### config.mk
export PLATFORM = asap7
export DESIGN_NAME = array_mul3_bip
export DESIGN_NICKNAME = d
export VERILOG_FILES = /design/src/rtl/array_mul3_bip.sv
export SDC_FILE = /design/constraint.sdc
export NUM_CORES = 1
export LEC_CHECK = 0
export ABC_AREA = 0
export BUFFER_PORTS_ARGS = -buffer_cell BUFx2_ASAP7_75t_R
export CAP_MARGIN = 30
export CORE_ASPECT_RATIO = 0.8
export CORE_MARGIN = 1.2
export CORE_UTILIZATION = 53
export CORNER = TC
export CTS_BUF_LIST = BUFx4_ASAP7_75t_R BUFx8_ASAP7_75t_R
export DETAILED_ROUTE_END_ITERATION = 10
export GPL_ROUTABILITY_DRIVEN = 0
export PLACE_DENSITY = 0.79
export SYNTH_ARGS = -nofsm -noshare
export SYNTH_HDL_FRONTEND = slang
export SYNTH_SLANG_ARGS = --single-unit
### constraint.sdc
# times in ps, capacitances in fF
create_clock -name clk -period 1785 [get_ports clk]
set_input_delay 267.75 -clock clk [delete_from_list [all_inputs] [get_ports clk]]
set_output_delay 267.75 -clock clk [all_outputs]
set_load 0.5 [all_outputs]
### src/rtl/array_mul3_bip.sv
// Registered unsigned array multiplier: WIDTH x WIDTH -> 2*WIDTH product.
// AND-array partial products, carry-save rows of full/half adders, final ripple merge.
module array_mul3_bip #(
    parameter int WIDTH = 16
) (
    input  logic                 clk,
    input  logic                 rst_n,
    input  logic                 in_valid,
    input  logic [WIDTH-1:0]     a,
    input  logic [WIDTH-1:0]     b,
    output logic                 out_valid,
    output logic [2*WIDTH-1:0]   prod
);

    // Returns {carry, sum}; with cin tied low this is a half adder.
    function automatic logic [1:0] full_add(input logic x, input logic y, input logic cin);
        full_add = {(x & y) | (x & cin) | (y & cin), x ^ y ^ cin};
    endfunction

    logic [WIDTH-1:0]   a_q;
    logic [WIDTH-1:0]   b_q;
    logic               vld_p1_q;
    logic [2*WIDTH-1:0] prod_q;
    logic               vld_p2_q;

    logic [WIDTH-1:0]   pp    [WIDTH];
    logic [WIDTH:0]     s_row [WIDTH];
    logic [WIDTH-1:0]   c_row [WIDTH];
    logic [2*WIDTH-1:0] prod_d;
    logic [1:0]         fa_out;
    logic               rc;

    // Stage 1 -> stage 2: combinational array on the registered operands.
    // Cell (i,j) sits at weight i+j; its sum feeds row i+1 one column to the
    // left-shifted position and its carry feeds row i+1 at the same column.
    always_comb begin
        for (int i = 0; i < WIDTH; i++) begin
            pp[i]    = a_q & {WIDTH{b_q[i]}};
            s_row[i] = '0;
            c_row[i] = '0;
        end
        prod_d    = '0;
        fa_out    = '0;
        s_row[0]  = {1'b0, pp[0]};
        prod_d[0] = s_row[0][0];
        for (int i = 1; i < WIDTH; i++) begin
            for (int j = 0; j < WIDTH; j++) begin
                fa_out         = full_add(pp[i][j], s_row[i-1][j+1], c_row[i-1][j]);
                s_row[i][j]    = fa_out[0];
                c_row[i][j]    = fa_out[1];
            end
            prod_d[i] = s_row[i][0];
        end
        // Merge the leftover sum and carry rows; the final carry out is always zero.
        rc = 1'b0;
        for (int k = 0; k < WIDTH; k++) begin
            fa_out            = full_add(s_row[WIDTH-1][k+1], c_row[WIDTH-1][k], rc);
            prod_d[WIDTH+k]   = fa_out[0];
            rc                = fa_out[1];
        end
    end

    // Stage 1: operand capture (held while idle to avoid array toggling).
    always_ff @(posedge clk) begin
        if (!rst_n) begin
            a_q      <= '0;
            b_q      <= '0;
            vld_p1_q <= 1'b0;
        end else begin
            if (in_valid) begin
                a_q <= a;
                b_q <= b;
            end
            vld_p1_q <= in_valid;
        end
    end

    // Stage 2: product register, holds its last value across bubbles.
    always_ff @(posedge clk) begin
        if (!rst_n) begin
            prod_q   <= '0;
            vld_p2_q <= 1'b0;
        end else begin
            if (vld_p1_q) begin
                prod_q <= prod_d;
            end
            vld_p2_q <= vld_p1_q;
        end
    end

    assign prod      = prod_q;
    assign out_valid = vld_p2_q;

endmodule

Word level (Yosys, flattened, before mapping):

Cells that the tools add are included.

* input port bits: 35
* register bits after elaboration: 66
* logic and storage cells: 1621
* output and inout port bits: 33

* bitwise gates (word level): 1616

Operators with widths (number)
* $and 1x1->1: 688
* $xor 1x1->1: 464
* $or 1x1->1: 448
* $and 16x16->16: 16

Depth between registers and ports, before layout:

Gate-level depths: netlist (run 1).

* word-level depth: 87
* gate-level depth with buffers: 57
* mapped depth without buffers: 56

Worst setup path before layout (run 1):

OpenSTA, ideal clock, no wires.

* kind: register -> register
* start point: register a_q[14]
* end point: register prod_q[29], in the netlist prod[29]
* period minus slack after synthesis: 1746.0 ps
* arrival: 1725.9 ps
* stages on the path, launching flop included: 50
* path buffers: 2
* setup slack: 39.0 ps
* path through: DFFHQNx1 -> BUFx3 -> BUFx2 -> OR4x1 -> FAx1 -> FAx1 -> INVx1 -> FAx1 -> INVx1 -> FAx1 -> FAx1 -> FAx1 -> INVx1 -> FAx1 -> FAx1 -> FAx1 -> INVx1 -> FAx1 -> [14 not listed] -> FAx1 -> INVx1 -> FAx1 -> FAx1 -> INVx1 -> FAx1 -> FAx1 -> INVx1 -> FAx1 -> INVx1 -> FAx1 -> INVx1 -> FAx1 -> INVx1 -> FAx1 -> FAx1 -> OR2x2 -> OA211x2

* word-level cells in the longest chain between the ends: 70
* elaborated cells on any way between the ends: 985
* those cells by class: 985 x bitwise

RTL lines
* from (decl): RTL line 20 `logic [WIDTH-1:0] a_q;`
* from (signal assigned): RTL line 66 `a_q <= '0;`
* from (signal assigned): RTL line 71 `a_q <= a;`
* $and 16x16->16: RTL line 38 `pp[i] = a_q & {WIDTH{b_q[i]}};`
* $xor 1x1->1 (23 in a row): RTL line 17 `full_add = {(x & y) | (x & cin) | (y & cin), x ^ y ^ cin};`
* $and 1x1->1 or $xor 1x1->1 (tied branches): RTL line 17
* $or 1x1->1 or $xor 1x1->1 (tied branches): RTL line 17
* $or 1x1->1 or $and 1x1->1 (tied branches): RTL line 17
* $and 1x1->1 or $or 1x1->1 (tied branches): RTL line 17
* $or 1x1->1: RTL line 17
* $or 1x1->1 or $and 1x1->1 (tied branches): RTL line 17
* [30 not listed]
* $and 1x1->1: RTL line 17
* $or 1x1->1 (2 in a row): RTL line 17
* $and 1x1->1: RTL line 17
* $or 1x1->1 (2 in a row): RTL line 17
* $and 1x1->1: RTL line 17
* $or 1x1->1 (2 in a row): RTL line 17
* $xor 1x1->1 (*): RTL line 17
* net prod_d[29]: RTL line 29 `logic [2*WIDTH-1:0] prod_d;`
* to (signal assigned): RTL line 85 `prod_q <= prod_d;`
* to (decl): RTL line 23 `logic [2*WIDTH-1:0] prod_q;`

Mark *: on every way through the listed nets, which the timed path passes. The rest lies on a longest branch.
A chain may end at the register's enable or synchronous reset.

Worst setup path in the final report (run 1):

* start point: register b_q[0]
* end point: register prod_q[16], in the netlist prod[16]

* word-level cells in the longest chain between the ends: 45
* elaborated cells on any way between the ends: 765
* those cells by class: 765 x bitwise

RTL lines
* from (decl): RTL line 21 `logic [WIDTH-1:0] b_q;`
* from (signal assigned): RTL line 67 `b_q <= '0;`
* from (signal assigned): RTL line 72 `b_q <= b;`
* $and 16x16->16 (*): RTL line 38
* $xor 1x1->1 or $and 1x1->1 (tied branches): RTL line 17
* $and 1x1->1: RTL line 17
* $or 1x1->1 (2 in a row): RTL line 17
* $and 1x1->1: RTL line 17
* $or 1x1->1 (2 in a row): RTL line 17
* $and 1x1->1: RTL line 17
* $or 1x1->1 (2 in a row): RTL line 17
* [22 not listed]
* $or 1x1->1 (2 in a row): RTL line 17
* $and 1x1->1: RTL line 17
* $or 1x1->1 (2 in a row): RTL line 17
* $and 1x1->1: RTL line 17
* $or 1x1->1 (2 in a row): RTL line 17
* $and 1x1->1: RTL line 17
* $or 1x1->1 (2 in a row): RTL line 17
* $xor 1x1->1 (*): RTL line 17

Every way passes the cells marked *; elsewhere a longest branch is shown, timed or not.

==> results of run 1 <==
[worst max-delay path: cells and delay by family, from the launching register on]
family	cells	cell delay, ps
AO/OA/AOI/OAI	1	15
XOR/XNOR	2	68
adder cells (fa/ha/maj)	14	804
buffers and inverters	43	759
flip-flops	1	78
AND/OR/NAND/NOR	3	57
[state kept, by name, summed over array words and instances, names as in the netlist]
name       count
a_q           16
b_q           16
out_valid      1
prod          32
vld_p1_q       1
[layout by cell type, fill, tap and decap left out]
cell type               n
OR3x1_ASAP7_75t_R       5
OR4x1_ASAP7_75t_R      13
BUFx2_ASAP7_75t_R      67
OA21x2_ASAP7_75t_R      2
INVx4_ASAP7_75t_R       1
MAJx2_ASAP7_75t_R       6
BUFx4_ASAP7_75t_R       9
OR2x2_ASAP7_75t_R      82
DFFHQNx2_ASAP7_75t_R    4
XOR2x2_ASAP7_75t_R      3
AND2x2_ASAP7_75t_R      5
BUFx3_ASAP7_75t_R      58
OA211x2_ASAP7_75t_R    60
XNOR2x2_ASAP7_75t_R    23
NAND2x1_ASAP7_75t_R    56
OR2x6_ASAP7_75t_R       1
OAI22x1_ASAP7_75t_R     1
BUFx8_ASAP7_75t_R       2
INVx2_ASAP7_75t_R       6
AND3x1_ASAP7_75t_R      3
OAI21x1_ASAP7_75t_R     1
FAx1_ASAP7_75t_R      217
INVx1_ASAP7_75t_R     295
INVx3_ASAP7_75t_R       1
NOR2x1_ASAP7_75t_R    175
DFFHQNx1_ASAP7_75t_R   62
AOI21x1_ASAP7_75t_R     2
XNOR2x1_ASAP7_75t_R     1
NOR3x1_ASAP7_75t_R      1
BUFx6f_ASAP7_75t_R      1
AO21x1_ASAP7_75t_R      2
BUFx4f_ASAP7_75t_R      2
[cell families (layout without fill, tap and decap cells)]
group / count (synthesis) / in the layout / share of synthesized area, %
fa+ha+maj: 223 / 223 / 35.7
buf+inv: 383 / 442 / 15.4
flops: 66 / 66 / 15.3
simple gates: 341 / 341 / 23.9
compound gates: 68 / 68 / 6.24
xor+xnor: 27 / 27 / 3.44
[Yosys cell counts]
library cell          number
XNOR2x1_ASAP7_75t_R        1
AND2x2_ASAP7_75t_R         5
OAI22x1_ASAP7_75t_R        1
OAI21x1_ASAP7_75t_R        1
OR4x1_ASAP7_75t_R         13
DFFHQNx1_ASAP7_75t_R      66
AND3x1_ASAP7_75t_R         3
OA211x2_ASAP7_75t_R       60
FAx1_ASAP7_75t_R         217
NOR3x1_ASAP7_75t_R         1
BUFx2_ASAP7_75t_R         80
OR2x2_ASAP7_75t_R         82
NOR2x1_ASAP7_75t_R       175
XOR2x2_ASAP7_75t_R         3
OA21x2_ASAP7_75t_R         2
BUFx3_ASAP7_75t_R          3
INVx2_ASAP7_75t_R          2
AO21x1_ASAP7_75t_R         2
OR3x1_ASAP7_75t_R          5
BUFx6f_ASAP7_75t_R         2
XNOR2x2_ASAP7_75t_R       23
INVx1_ASAP7_75t_R        296
NAND2x1_ASAP7_75t_R       56
MAJx2_ASAP7_75t_R          6
OR2x6_ASAP7_75t_R          1
AOI21x1_ASAP7_75t_R        2
[power by group through the flow]
stage / clock, W / sequential (W) / combinational (W)
2_1_floorplan: 0 / 0.0000512 / 0.000119
3_3_place_gp: 0 / 0.0000573 / 0.000121
3_5_place_dp: 0 / 0.0000575 / 0.000122
4_1_cts: 0.0000309 / 0.0000556 / 0.000167
5_1_grt: 0.0000321 / 0.0000561 / 0.000182
6_report: 0.0000305 / 0.0000556 / 0.000174
[routing by layer]
metal	vias to the layer above	part of all wire, %	track usage, %
M1	2791	-	-
M5	0	2.0	1.40
M4	37	7.7	2.10
M7	-	0	0
M6	0	0	0
M2	4583	36	18.2
M3	360	54	16.5
[area by class of cell]
cell class	instances	area, sq um
fillers	1170	97.1
multi-input cells	659	87.5
flip-flops and latches	66	19.3
inverters	298	13.1
repair buffers	128	10.3
well taps	100	2.92
clock buffers	11	1.27
clock inverters	5	0.335
[what timing repair did]
item	4_1_cts	5_1_grt
resized for setup	4	4
endpoints found under the setup margin	4	5
setup buffers	40	3
pin swaps	22	27
hold buffers	0	0
[worst max-delay path by stage]
stage                          end  cells after the start
after global placement    prod[29]                     48
after global routing      prod[29]                     51
after floorplan           prod[29]                     49
final                     prod[16]                     63
after detailed placement  prod[29]                     48
after CTS                 prod[29]                     50
[metrics by stage]
step / cell area [sq um] / util [%]
after CTS: 134 / 58.0
after global routing: 135 / 58.1
after detailed placement: 129 / 55.8
after floorplan: 126 / -
after global placement: 129 / 55.8
final: 135 / 58.1
==> run summary, run 1 <==
Counting cells, the worst reg-to-reg path comes to 63. Ranked by total cell area, the synthesized netlist is headed by FAx1_ASAP7_75t_R 35%, DFFHQNx1_ASAP7_75t_R 15%, NOR2x1_ASAP7_75t_R 12%. The endpoint identified for the worst register-to-register timing path is prod[16].

The y dimension of the die is 16.2 um. In this run the count of I/O pins placed on the die edge is 68. The number of max-cap violations is 0. The detailed-routed wire length on M4 came out at 145 um. The hold violation count in the final report is 0. The net count after synthesis came out at 1360.

The largest individual stage delay along the critical path comes from the cell FAx1_ASAP7_75t_R. Combinational cells account for 66.9% of the total power. Counting stages on the worst path, the most repeated cell is BUFx3_ASAP7_75t_R. The total standard cell area after synthesis is 126 sq um.

The pin count of the biggest net entering global routing is 67. The worst-case register-to-register setup slack came out at -19 ps. The worst clock skew on the final layout came out at 5.38 ps. The total clock buffers created by CTS is 9.

Synthesis inferred 66 register bits. The final count of pins violating max slew came to 0. The number of failing setup endpoints in the final timing report came out at 1. The first global-routing pass estimated 3450 um of wire.

The clock input transition at the sequential cells of the worst setup and hold paths came out at 24 ps. The CTS sink count is 66. After routing, the total negative slack on setup checks comes to -18.9 ps. The quantity of I/O buffers inserted on ports came out at 67. The cell chosen for the clock root is BUFx4_ASAP7_75t_R. The transition time at the pin with the least slew margin is 227 ps. In the final layout, the share of cells above drive strength 1 is 28.5%. The headroom to the max-slew limit is 29.1%. The part of the Yosys area used for sequential elements is 15.3%.

The clock network power share is 11.7%. The detailed placer's ending HPWL is 1510 um. After synthesis, the largest area contributor takes up 35.1% of total cell area.

The maximum achievable frequency came out at 0.554 GHz. The depth of the worst hold-timing path came out at 2. The worst setup path is captured at a register. The clock network latency to the later pin of the worst-skew pair is 65 ps. After the first detailed-routing iteration, the DRC count stood at 295. The count of unresolved DRC violations after routing is 0. The classification of the worst setup path is register to register. The post-synthesis instance total is 1108. The synthesized area per cell is 0.114 sq um. Dividing the detail-routed via count by the number of cells gives 6.13. The maximum net fanout on the critical path came out at 7. The initial utilization of the core area, before any placement, comes to 54.4%. The maximum clock insertion buffer count came out at 2. In this run the critical register-to-register path is launched from b_q[0]. The row count is 50. Before antenna repair, the detailed router went through 6 iterations. The residual overflow from global routing is 0. The number of global-route vias before repair came to 7740.

In this run the worst setup path begins at b_q[0]. The share of total power dissipated in sequential elements is 21.4%. The largest voltage drop on the vdd net came out at 0.973 mV.

The routed design could run at a clock period as short as 1804 ps. TritonCTS built the clock tree. The mean routed wirelength per cell is 1.49 um. For this block, wires on M2 add up to 681 um. The aggregate global-route resource usage is 7.87%. The run finished, with violations left. The power after layout is 0.000260 W. In this run the static leakage power is 107 nW.

The post-detailed-routing wire length is 1890 um. The ratio of total power to cell area is 1930 mW/mm^2. The total number of vias is 7771.

The total number of yosys warnings came out at 1. Of all cell types, the one taking the most synthesized area is FAx1_ASAP7_75t_R. The routed wire length on M3 came out at 1030 um. In this run the worst hold path is classified as register to register.

The largest stage delay on the critical path came out at 82 ps. The distinct cell type count of the synthesized netlist came out at 26. The pre-CTS setup slack came out at -74.6 ps. The area growth from synthesis to layout is 6.77%.

In this run the horizontal extent of the chip is 19.7 um. The diode insertion count for antenna repair came out at 0. For hold timing, the worst endpoint is prod[0]. Once placement completed, the tool counted placed cells totaling 1209. In this run the remaining antenna-violating nets after routing total 0. The checks that failed: negative setup slack.

The final hold slack came out at 70.0 ps. The total net switching power is 0.000110 W. The worst path arrival time came out at 1857 ps. The beginning of the worst hold path is prod[0]. The fraction of power spent switching nets is 42.4%.

STA classifies the critical path startpoint as a register. Data on the critical path is required at its endpoint by 1838 ps. The CTS H-tree depth is 3. Setup repair after global routing could not meet its margin everywhere. The internal cell power came out at 0.000150 W. The die covers 318 sq um. After the last flow step, the layout net total stands at 1414. The filler-free cell count of the finished design came out at 1267. The area inside the core boundary is 232 sq um. The worst-case setup margin in the final layout came out at -18.9 ps. Of the available clock period, the critical path in the final layout requires 101%.
Power figures use the tool's default switching activity.
==> run 2, diff against run 1 <==
--- a/config.mk
+++ b/config.mk
@@ -10,12 +10,10 @@
 export CAP_MARGIN = 30
 export CORE_ASPECT_RATIO = 0.8
 export CORE_MARGIN = 1.2
-export CORE_UTILIZATION = 53
+export CORE_UTILIZATION = 50
 export CORNER = TC
-export CTS_BUF_LIST = BUFx4_ASAP7_75t_R BUFx8_ASAP7_75t_R
 export DETAILED_ROUTE_END_ITERATION = 10
-export GPL_ROUTABILITY_DRIVEN = 0
-export PLACE_DENSITY = 0.79
+export PLACE_DENSITY = 0.76
 export SYNTH_ARGS = -nofsm -noshare
 export SYNTH_HDL_FRONTEND = slang
 export SYNTH_SLANG_ARGS = --single-unit
==> run 2 against run 1 <==
Wire length rose by 0.37%. The run now ends clean. Sequential share of layout area fell by 0.076 points. Hold slack got worse by 0.49 ps.
==> run summary, run 2 (synthesis gave the netlist of run 1 again) <==
The post-route clock period utilization came out at 98.5% (was 101%). The hold violation count in the final report came to 0 (unchanged). The diode insertion count for antenna repair is 0 (unchanged). The post-detailed-routing wire length is 1900 um (was 1890 um). The clock network latency to the later pin of the worst-skew pair came out at 66 ps (was 65 ps). The final hold slack is 69.5 ps (was 70.0 ps). The number of DRC violations after detailed-routing iteration 0 is 283 (was 295). The beginning of the worst hold path is prod[0] (unchanged). The leakage power is 108 nW (was 107 nW). The worst-case hold path end point was prod[0] (unchanged). The number of max-cap violations is 0 (unchanged). The depth of the worst hold-timing path is 2 (unchanged). The first-pass GRT wire length was 3420 um (was 3450 um).

The kind of launch point of the worst setup path is a register (unchanged). The quantity of I/O buffers inserted on ports came out at 67 (unchanged). The number of nets in the layout came out at 1409 (was 1414). The worst path arrival time came out at 1820 ps (was 1857 ps). The transition time at the pin with the least slew margin came to 221 ps (was 227 ps). The synthesis-to-layout area growth is 7.18% (was 6.77%).

The pin count of the biggest net entering global routing is 67 (unchanged). The ratio of total power to cell area is 1930 mW/mm^2 (about the same). The source of the worst register-to-register timing path is b_q[0] (unchanged).

The nature of the critical path endpoint is a register (unchanged). The worst-case register-to-register setup slack is 26 ps (was -19 ps). At the end of routability-driven placement, the weighted congestion stood at 0.545. The number of failing setup endpoints in the final timing report came out at 0 (was 1). The count of boundary I/O pins came to 68 (unchanged). The largest stage delay on the critical path is 81 ps (was 82 ps).

The area of placed instances is 129 sq um (about the same). The critical path's most frequent cell was FAx1_ASAP7_75t_R (was BUFx3_ASAP7_75t_R). The mean routed wirelength per cell is 1.50 um (was 1.49 um). The flip-flop count of the largest register after layout is 32 (unchanged).

The number of cells traversed by the worst register-to-register path is 52 (was 63). Run status: finished, final reports clean (was complete, but fails checks). The shortest period the worst path allows is 1759 ps (was 1804 ps). The y dimension of the die came out at 16.6 um (was 16.2 um). The routed wire length on M3 came out at 1000 um (was 1030 um). The residual overflow from global routing was 0 (unchanged). The largest voltage drop on the vdd net is 0.863 mV (was 0.973 mV). The width of the die came to 20.2 um (was 19.7 um). The required arrival time at the worst endpoint was 1846 ps (was 1838 ps). Top library cells by usage in the layout, fill and taps aside: 295 x INVx1_ASAP7_75t_R, 217 x FAx1_ASAP7_75t_R, 175 x NOR2x1_ASAP7_75t_R (unchanged). The placed cell count came out at 1213 (was 1209). The total clock buffers created by CTS came out at 9 (unchanged). The maximum clock insertion buffer count is 2 (unchanged).

The worst clock skew on the final layout was 5.06 ps (was 5.38 ps). The maximum achievable frequency is 0.569 GHz (was 0.554 GHz). The effective utilization at floorplan is 50.7% (was 54.4%). The clock input transition at the sequential cells of the worst setup and hold paths is 24 ps (about the same).

The row count came out at 52 (was 50). The area inside the core boundary is 249 sq um (was 232 sq um). Setup repair after global routing missed its margin: yes (unchanged). The critical-path cell with the highest stage delay is DFFHQNx2_ASAP7_75t_R (was FAx1_ASAP7_75t_R).

The aggregate global-route resource usage came out at 7.41% (was 7.87%). The detailed placer's ending HPWL is 1540 um (was 1510 um). The detailed-routing wirelength on M2 came to 681 um (unchanged). The end-of-flow core utilization came out at 54.4% (was 58.1%). The classification of the worst setup path is register to register (unchanged). The CTS H-tree depth is 3 (unchanged). The total number of vias is 7809 (was 7771). The cell area after layout came to 135 sq um (about the same). The TritonCTS clock tree was done (unchanged).

The worst min-delay path category is register to register (unchanged). The number of global-route vias before repair is 7737 (was 7740). The fill cell total of the finished layout came out at 1259 (was 1170). The reg-to-reg critical path endpoint was prod[30] (was prod[16]). The CTS sink count came out at 66 (unchanged).

The first-pass detailed-route iteration total is 4 (was 6). The remaining antenna violation count after routing was 0 (unchanged). The most common cell after layout, fill and taps aside is INVx1_ASAP7_75t_R (unchanged).

The count of unresolved DRC violations after routing was 0 (unchanged). The maximum net fanout on the critical path is 7 (unchanged). The cell chosen for the clock root is BUFx4_ASAP7_75t_R (unchanged).

The power after layout came to 0.000261 W (was 0.000260 W). The detailed-routed wire length on M4 came out at 168 um (was 145 um). The headroom to the max-slew limit came to 31.0% (was 29.1%).

The die outline area came to 335 sq um (was 318 sq um). The mean number of vias per cell was 6.17 (was 6.13). The fraction of final layout cells sized beyond drive strength 1 came out at 28.1% (was 28.5%). The filler-free cell count of the finished design is 1266 (was 1267).

The final count of pins violating max slew is 0 (unchanged).
-- run 2: changes by cell type in the layout (fill, tap and decap cells not counted) --
cell,delta
BUFx8_ASAP7_75t_R,-2
BUFx24_ASAP7_75t_R,+1
BUFx4f_ASAP7_75t_R,-1
DFFHQNx1_ASAP7_75t_R,+2
INVx2_ASAP7_75t_R,-3
DFFHQNx2_ASAP7_75t_R,-2
BUFx2_ASAP7_75t_R,+1
BUFx3_ASAP7_75t_R,-5
BUFx10_ASAP7_75t_R,+4
BUFx12f_ASAP7_75t_R,+1
INVx4_ASAP7_75t_R,-1
-- run 2: timing repair --
item	in CTS	in global routing
pin swaps	19	23
hold buffers	0	0
setup endpoints to repair	4	5
setup buffers	39	3
gates resized for setup	2	6
cloned	0	0
-- run 2: report_power, final --
group | internal (W) | switching, W | leakage [nW] | total (W)
Clock | 0.0000247 | 0.0000164 | 3.16 | 0.0000410
Combinational | 0.0000812 | 0.0000839 | 90.2 | 0.000165
Sequential | 0.0000485 | 0.00000673 | 15.0 | 0.0000552
-- run 2: final cells by class --
class / count / area [sq um] / area share [%]
Clock inverter: 1 / 0.0729 / 0.0539
Timing Repair Buffer: 123 / 10.0 / 7.43
Multi-Input combinational cell: 659 / 87.5 / 64.7
Clock buffer: 15 / 2.25 / 1.66
Sequential cell: 66 / 19.3 / 14.3
Tap cell: 104 / 3.03 / 2.24
Inverter: 298 / 13.1 / 9.67
-- run 2: how the worst max path moves through the flow --
stage | start | end | slack [ps] | cells after the start
finish | b_q[0] | prod[30] | 26 | 52
global route | b_q[0] | prod[29] | -55 | 49
CTS | b_q[1] | prod[29] | 0.4 | 49
detailed placement | b_q[1] | prod[29] | -63 | 48
global placement | b_q[1] | prod[29] | -35 | 48
floorplan | a_q[14] | prod[29] | 39 | 49
-- run 2: layer usage --
layer	global-route usage, %	vias to the layer above	part of all wire (%)
M7	0	-	0
M6	0	0	0
M5	1.61	0	2.3
M4	2.29	46	8.9
M3	15.0	424	53
M2	17.3	4560	36
M1	-	2779	-
-- run 2: metrics by stage --
| stage | setup WS [ps] | setup TNS, ps |
|---|---|---|
| 3_3_place_gp | -35.0 | -66.5 |
| 2_1_floorplan | 39.0 | 0 |
| 3_5_place_dp | -62.7 | -169 |
| 5_1_grt | -55.4 | -163 |
| 4_1_cts | 0.418 | 0 |
| 6_report | 26.5 | 0 |
-- run 2: critical path, delay by kind of cell (launching register included) --
kind          cells  cell delay, ps
xor+xnor          2              75
fa+ha+maj        27            1122
buf+inv          19             386
flops             1              81
simple gates      4              83
==> run 3, diff against run 2 <==
--- a/config.mk
+++ b/config.mk
@@ -14,6 +14,7 @@
 export CORNER = TC
 export DETAILED_ROUTE_END_ITERATION = 10
 export PLACE_DENSITY = 0.76
+export REMOVE_ABC_BUFFERS = 1
 export SYNTH_ARGS = -nofsm -noshare
 export SYNTH_HDL_FRONTEND = slang
 export SYNTH_SLANG_ARGS = --single-unit
==> run 3 against run 2 <==
Clock-buffer cell count down 1. Via count is 3.0% lower. Sequential power up 2%. Total power fell by 16%. Worst setup slack got worse by 4.9 ps. Register-to-register slack got worse by 5 ps. Global-route usage is essentially flat. Largest cell class unchanged.
==> run summary, run 3 (synthesis gave the netlist of run 1 again) <==
Run status: finished, final reports clean (unchanged). The largest voltage drop on the vdd net came out at 0.548 mV (was 0.863 mV). The transition time at the pin with the least slew margin is 237 ps (was 221 ps).

The largest stage delay on the critical path is 78 ps (was 81 ps). The worst clock skew on the final layout was 4.37 ps (was 5.06 ps). The post-detailed-routing wire length is 1860 um (was 1900 um). The synthesis-to-layout area growth is 5.02% (was 7.18%). The kind of launch point of the worst setup path is a register (unchanged). The maximum clock insertion buffer count is 2 (unchanged). The fraction of final layout cells sized beyond drive strength 1 is 26.5% (was 28.1%). The remaining antenna violation count after routing is 0 (unchanged). The number of DRC violations after detailed-routing iteration 0 is 377 (was 283). The post-route clock period utilization came out at 98.8% (was 98.5%).

The effective utilization at floorplan came out at 50.7% (unchanged). The fraction of power spent switching nets was 44.2% (was 40.9%). The classification of the worst setup path was register to register (unchanged). The routed wire length on M3 came out at 921 um (was 1000 um). The cell chosen for the clock root is BUFx4_ASAP7_75t_R (unchanged). The detailed placer's ending HPWL is 1590 um (was 1540 um). The final hold slack is 68.9 ps (was 69.5 ps). The y dimension of the die came out at 16.6 um (unchanged). The maximum net fanout on the critical path is 18 (was 7). The internal cell power came out at 0.000122 W (was 0.000154 W). The total clock buffers created by CTS came out at 9 (unchanged). The hold violation count in the final report is 0 (unchanged). The TritonCTS clock tree was done (unchanged).

The residual overflow from global routing came out at 0 (unchanged). The width of the die came out at 20.2 um (unchanged). The sequential cell area came out at 19.3 sq um (about the same). The critical-path cell with the highest stage delay is FAx1_ASAP7_75t_R (was DFFHQNx2_ASAP7_75t_R). Top library cells by usage in the layout, fill and taps aside: 295 x INVx1_ASAP7_75t_R, 217 x FAx1_ASAP7_75t_R, 174 x NOR2x1_ASAP7_75t_R (was 295 x INVx1_ASAP7_75t_R, 217 x FAx1_ASAP7_75t_R, 175 x NOR2x1_ASAP7_75t_R).

The clock network power share came to 18.2% (was 15.7%). The end-of-flow core utilization came out at 53.3% (was 54.4%). The number of global-route vias before repair is 7733 (was 7737). The quantity of I/O buffers inserted on ports came out at 67 (unchanged). The clock network latency to the later pin of the worst-skew pair came to 65 ps (was 66 ps). The first-pass detailed-route iteration total came out at 4 (unchanged).

The filler-free cell count of the finished design came to 1236 (was 1266). The detailed-routing wirelength on M2 came out at 722 um (was 681 um). The shortest period the worst path allows is 1763 ps (was 1759 ps). The area inside the core boundary came out at 249 sq um (unchanged). The mean number of vias per cell is 6.13 (was 6.17).

The maximum achievable frequency came out at 0.567 GHz (was 0.569 GHz). The aggregate global-route resource usage is 7.45% (was 7.41%). The CTS sink count came out at 66 (unchanged). The worst min-delay path category is register to register (unchanged). The clock input transition at the sequential cells of the worst setup and hold paths came to 25 ps (was 24 ps). The number of failing setup endpoints in the final timing report is 0 (unchanged). The cell area after layout is 133 sq um (was 135 sq um).

The critical path's most frequent cell is FAx1_ASAP7_75t_R (unchanged). The headroom to the max-slew limit came out at 26.0% (was 31.0%). The detailed-routed wire length on M4 is 169 um (was 168 um). The total number of vias came out at 7575 (was 7809).

The most common cell after layout, fill and taps aside is INVx1_ASAP7_75t_R (unchanged). The nature of the critical path endpoint is a register (unchanged). The placed cell count came out at 1208 (was 1213).

The sequential power share came out at 25.8% (was 21.1%). The flip-flop count of the largest register after layout was 32 (unchanged). The count of boundary I/O pins is 68 (unchanged). The required arrival time at the worst endpoint is 1845 ps (was 1846 ps). The leakage power came out at 105 nW (was 108 nW). The area of placed instances is 129 sq um (about the same). The diode insertion count for antenna repair is 0 (unchanged).

The number of max-cap violations is 0 (unchanged). The pin count of the biggest net entering global routing came out at 67 (unchanged). The CTS H-tree depth is 3 (unchanged). The count of unresolved DRC violations after routing is 0 (unchanged). The first-pass GRT wire length is 3450 um (was 3420 um).

The area used by multi-input combinational logic is 87.5 sq um (about the same). The final RePlAce weighted congestion is 0.534 (was 0.545). The post-cts hold buffer count came out at 0 (unchanged). The worst path arrival time came out at 1823 ps (was 1820 ps).

The row count is 52 (unchanged). The final sum of negative setup slack was 0 ps (unchanged). The final count of pins violating max slew came to 0 (unchanged). The mean routed wirelength per cell came out at 1.51 um (was 1.50 um). The die outline area came to 335 sq um (unchanged).

The fill cell total of the finished layout came out at 1295 (was 1259). The number of nets in the layout is 1379 (was 1409). The total net switching power came out at 0.0000967 W (was 0.000107 W). Setup repair after global routing missed its margin: yes (unchanged). The power share of the combinational group is 56.0% (was 63.2%). The ratio of total power to cell area is 1650 mW/mm^2 (was 1930 mW/mm^2).
[run 3: what timing repair did]
action | CTS | global route
endpoints found under the setup margin | 4 | 4
gates resized for setup | 5 | 2
pin swaps | 23 | 5
hold endpoints to repair | 0 | 0
setup buffers | 12 | 0
cloned | 0 | 0
[run 3: area by class of cell]
| cell class | instances | area share [%] |
|---|---|---|
| clock inverters | 2 | 0.110 |
| flip-flops and latches | 66 | 14.6 |
| inverters | 298 | 9.87 |
| repair buffers | 93 | 5.53 |
| clock buffers | 14 | 1.55 |
| multi-input cells | 659 | 66.1 |
| well taps | 104 | 2.29 |
[run 3: final timing paths]
path         startpoint       end  cells after the start  slack (ps)
max             a_q[15]  prod[30]                     50          22
min             prod[0]   prod[0]                      2          69
max reg2reg     a_q[15]  prod[30]                     50          22
min reg2reg     prod[0]   prod[0]                      2          69
[run 3: per-layer routing]
metal  vias up  part of all wire [%]  track usage (%)
M7           -                     0                0
M6           0                     0                0
M5           0                   2.6             1.73
M4          45                   9.1             1.97
M3         412                    49             14.5
M2        4392                    39             18.4
M1        2726                     -                -
[run 3: power groups by stage]
stage / registers, W / clock network [W] / logic, W
final: 0.0000563 / 0.0000398 / 0.000122
after global routing: 0.0000569 / 0.0000418 / 0.000130
after CTS: 0.0000564 / 0.0000403 / 0.000124
after detailed placement: 0.0000586 / 0 / 0.000122
after global placement: 0.0000585 / 0 / 0.000120
after floorplan: 0.0000600 / 0 / 0.000106
[run 3: stage by stage]
step                      total power, W  setup WS (ps)
final                           0.000219           21.6
after global routing            0.000229          -74.7
after CTS                       0.000220           1.35
after detailed placement        0.000180          -80.5
after global placement          0.000179          -37.7
after floorplan                 0.000166          -18.1
[run 3: critical path: cells and delay by family (launching register included)]
kind	cells	cell delay, ps
AO/OA/AOI/OAI	2	45
flip-flops	1	70
AND/OR/NAND/NOR	4	112
adder cells (fa/ha/maj)	26	1133
XOR/XNOR	1	35
buffers and inverters	17	349
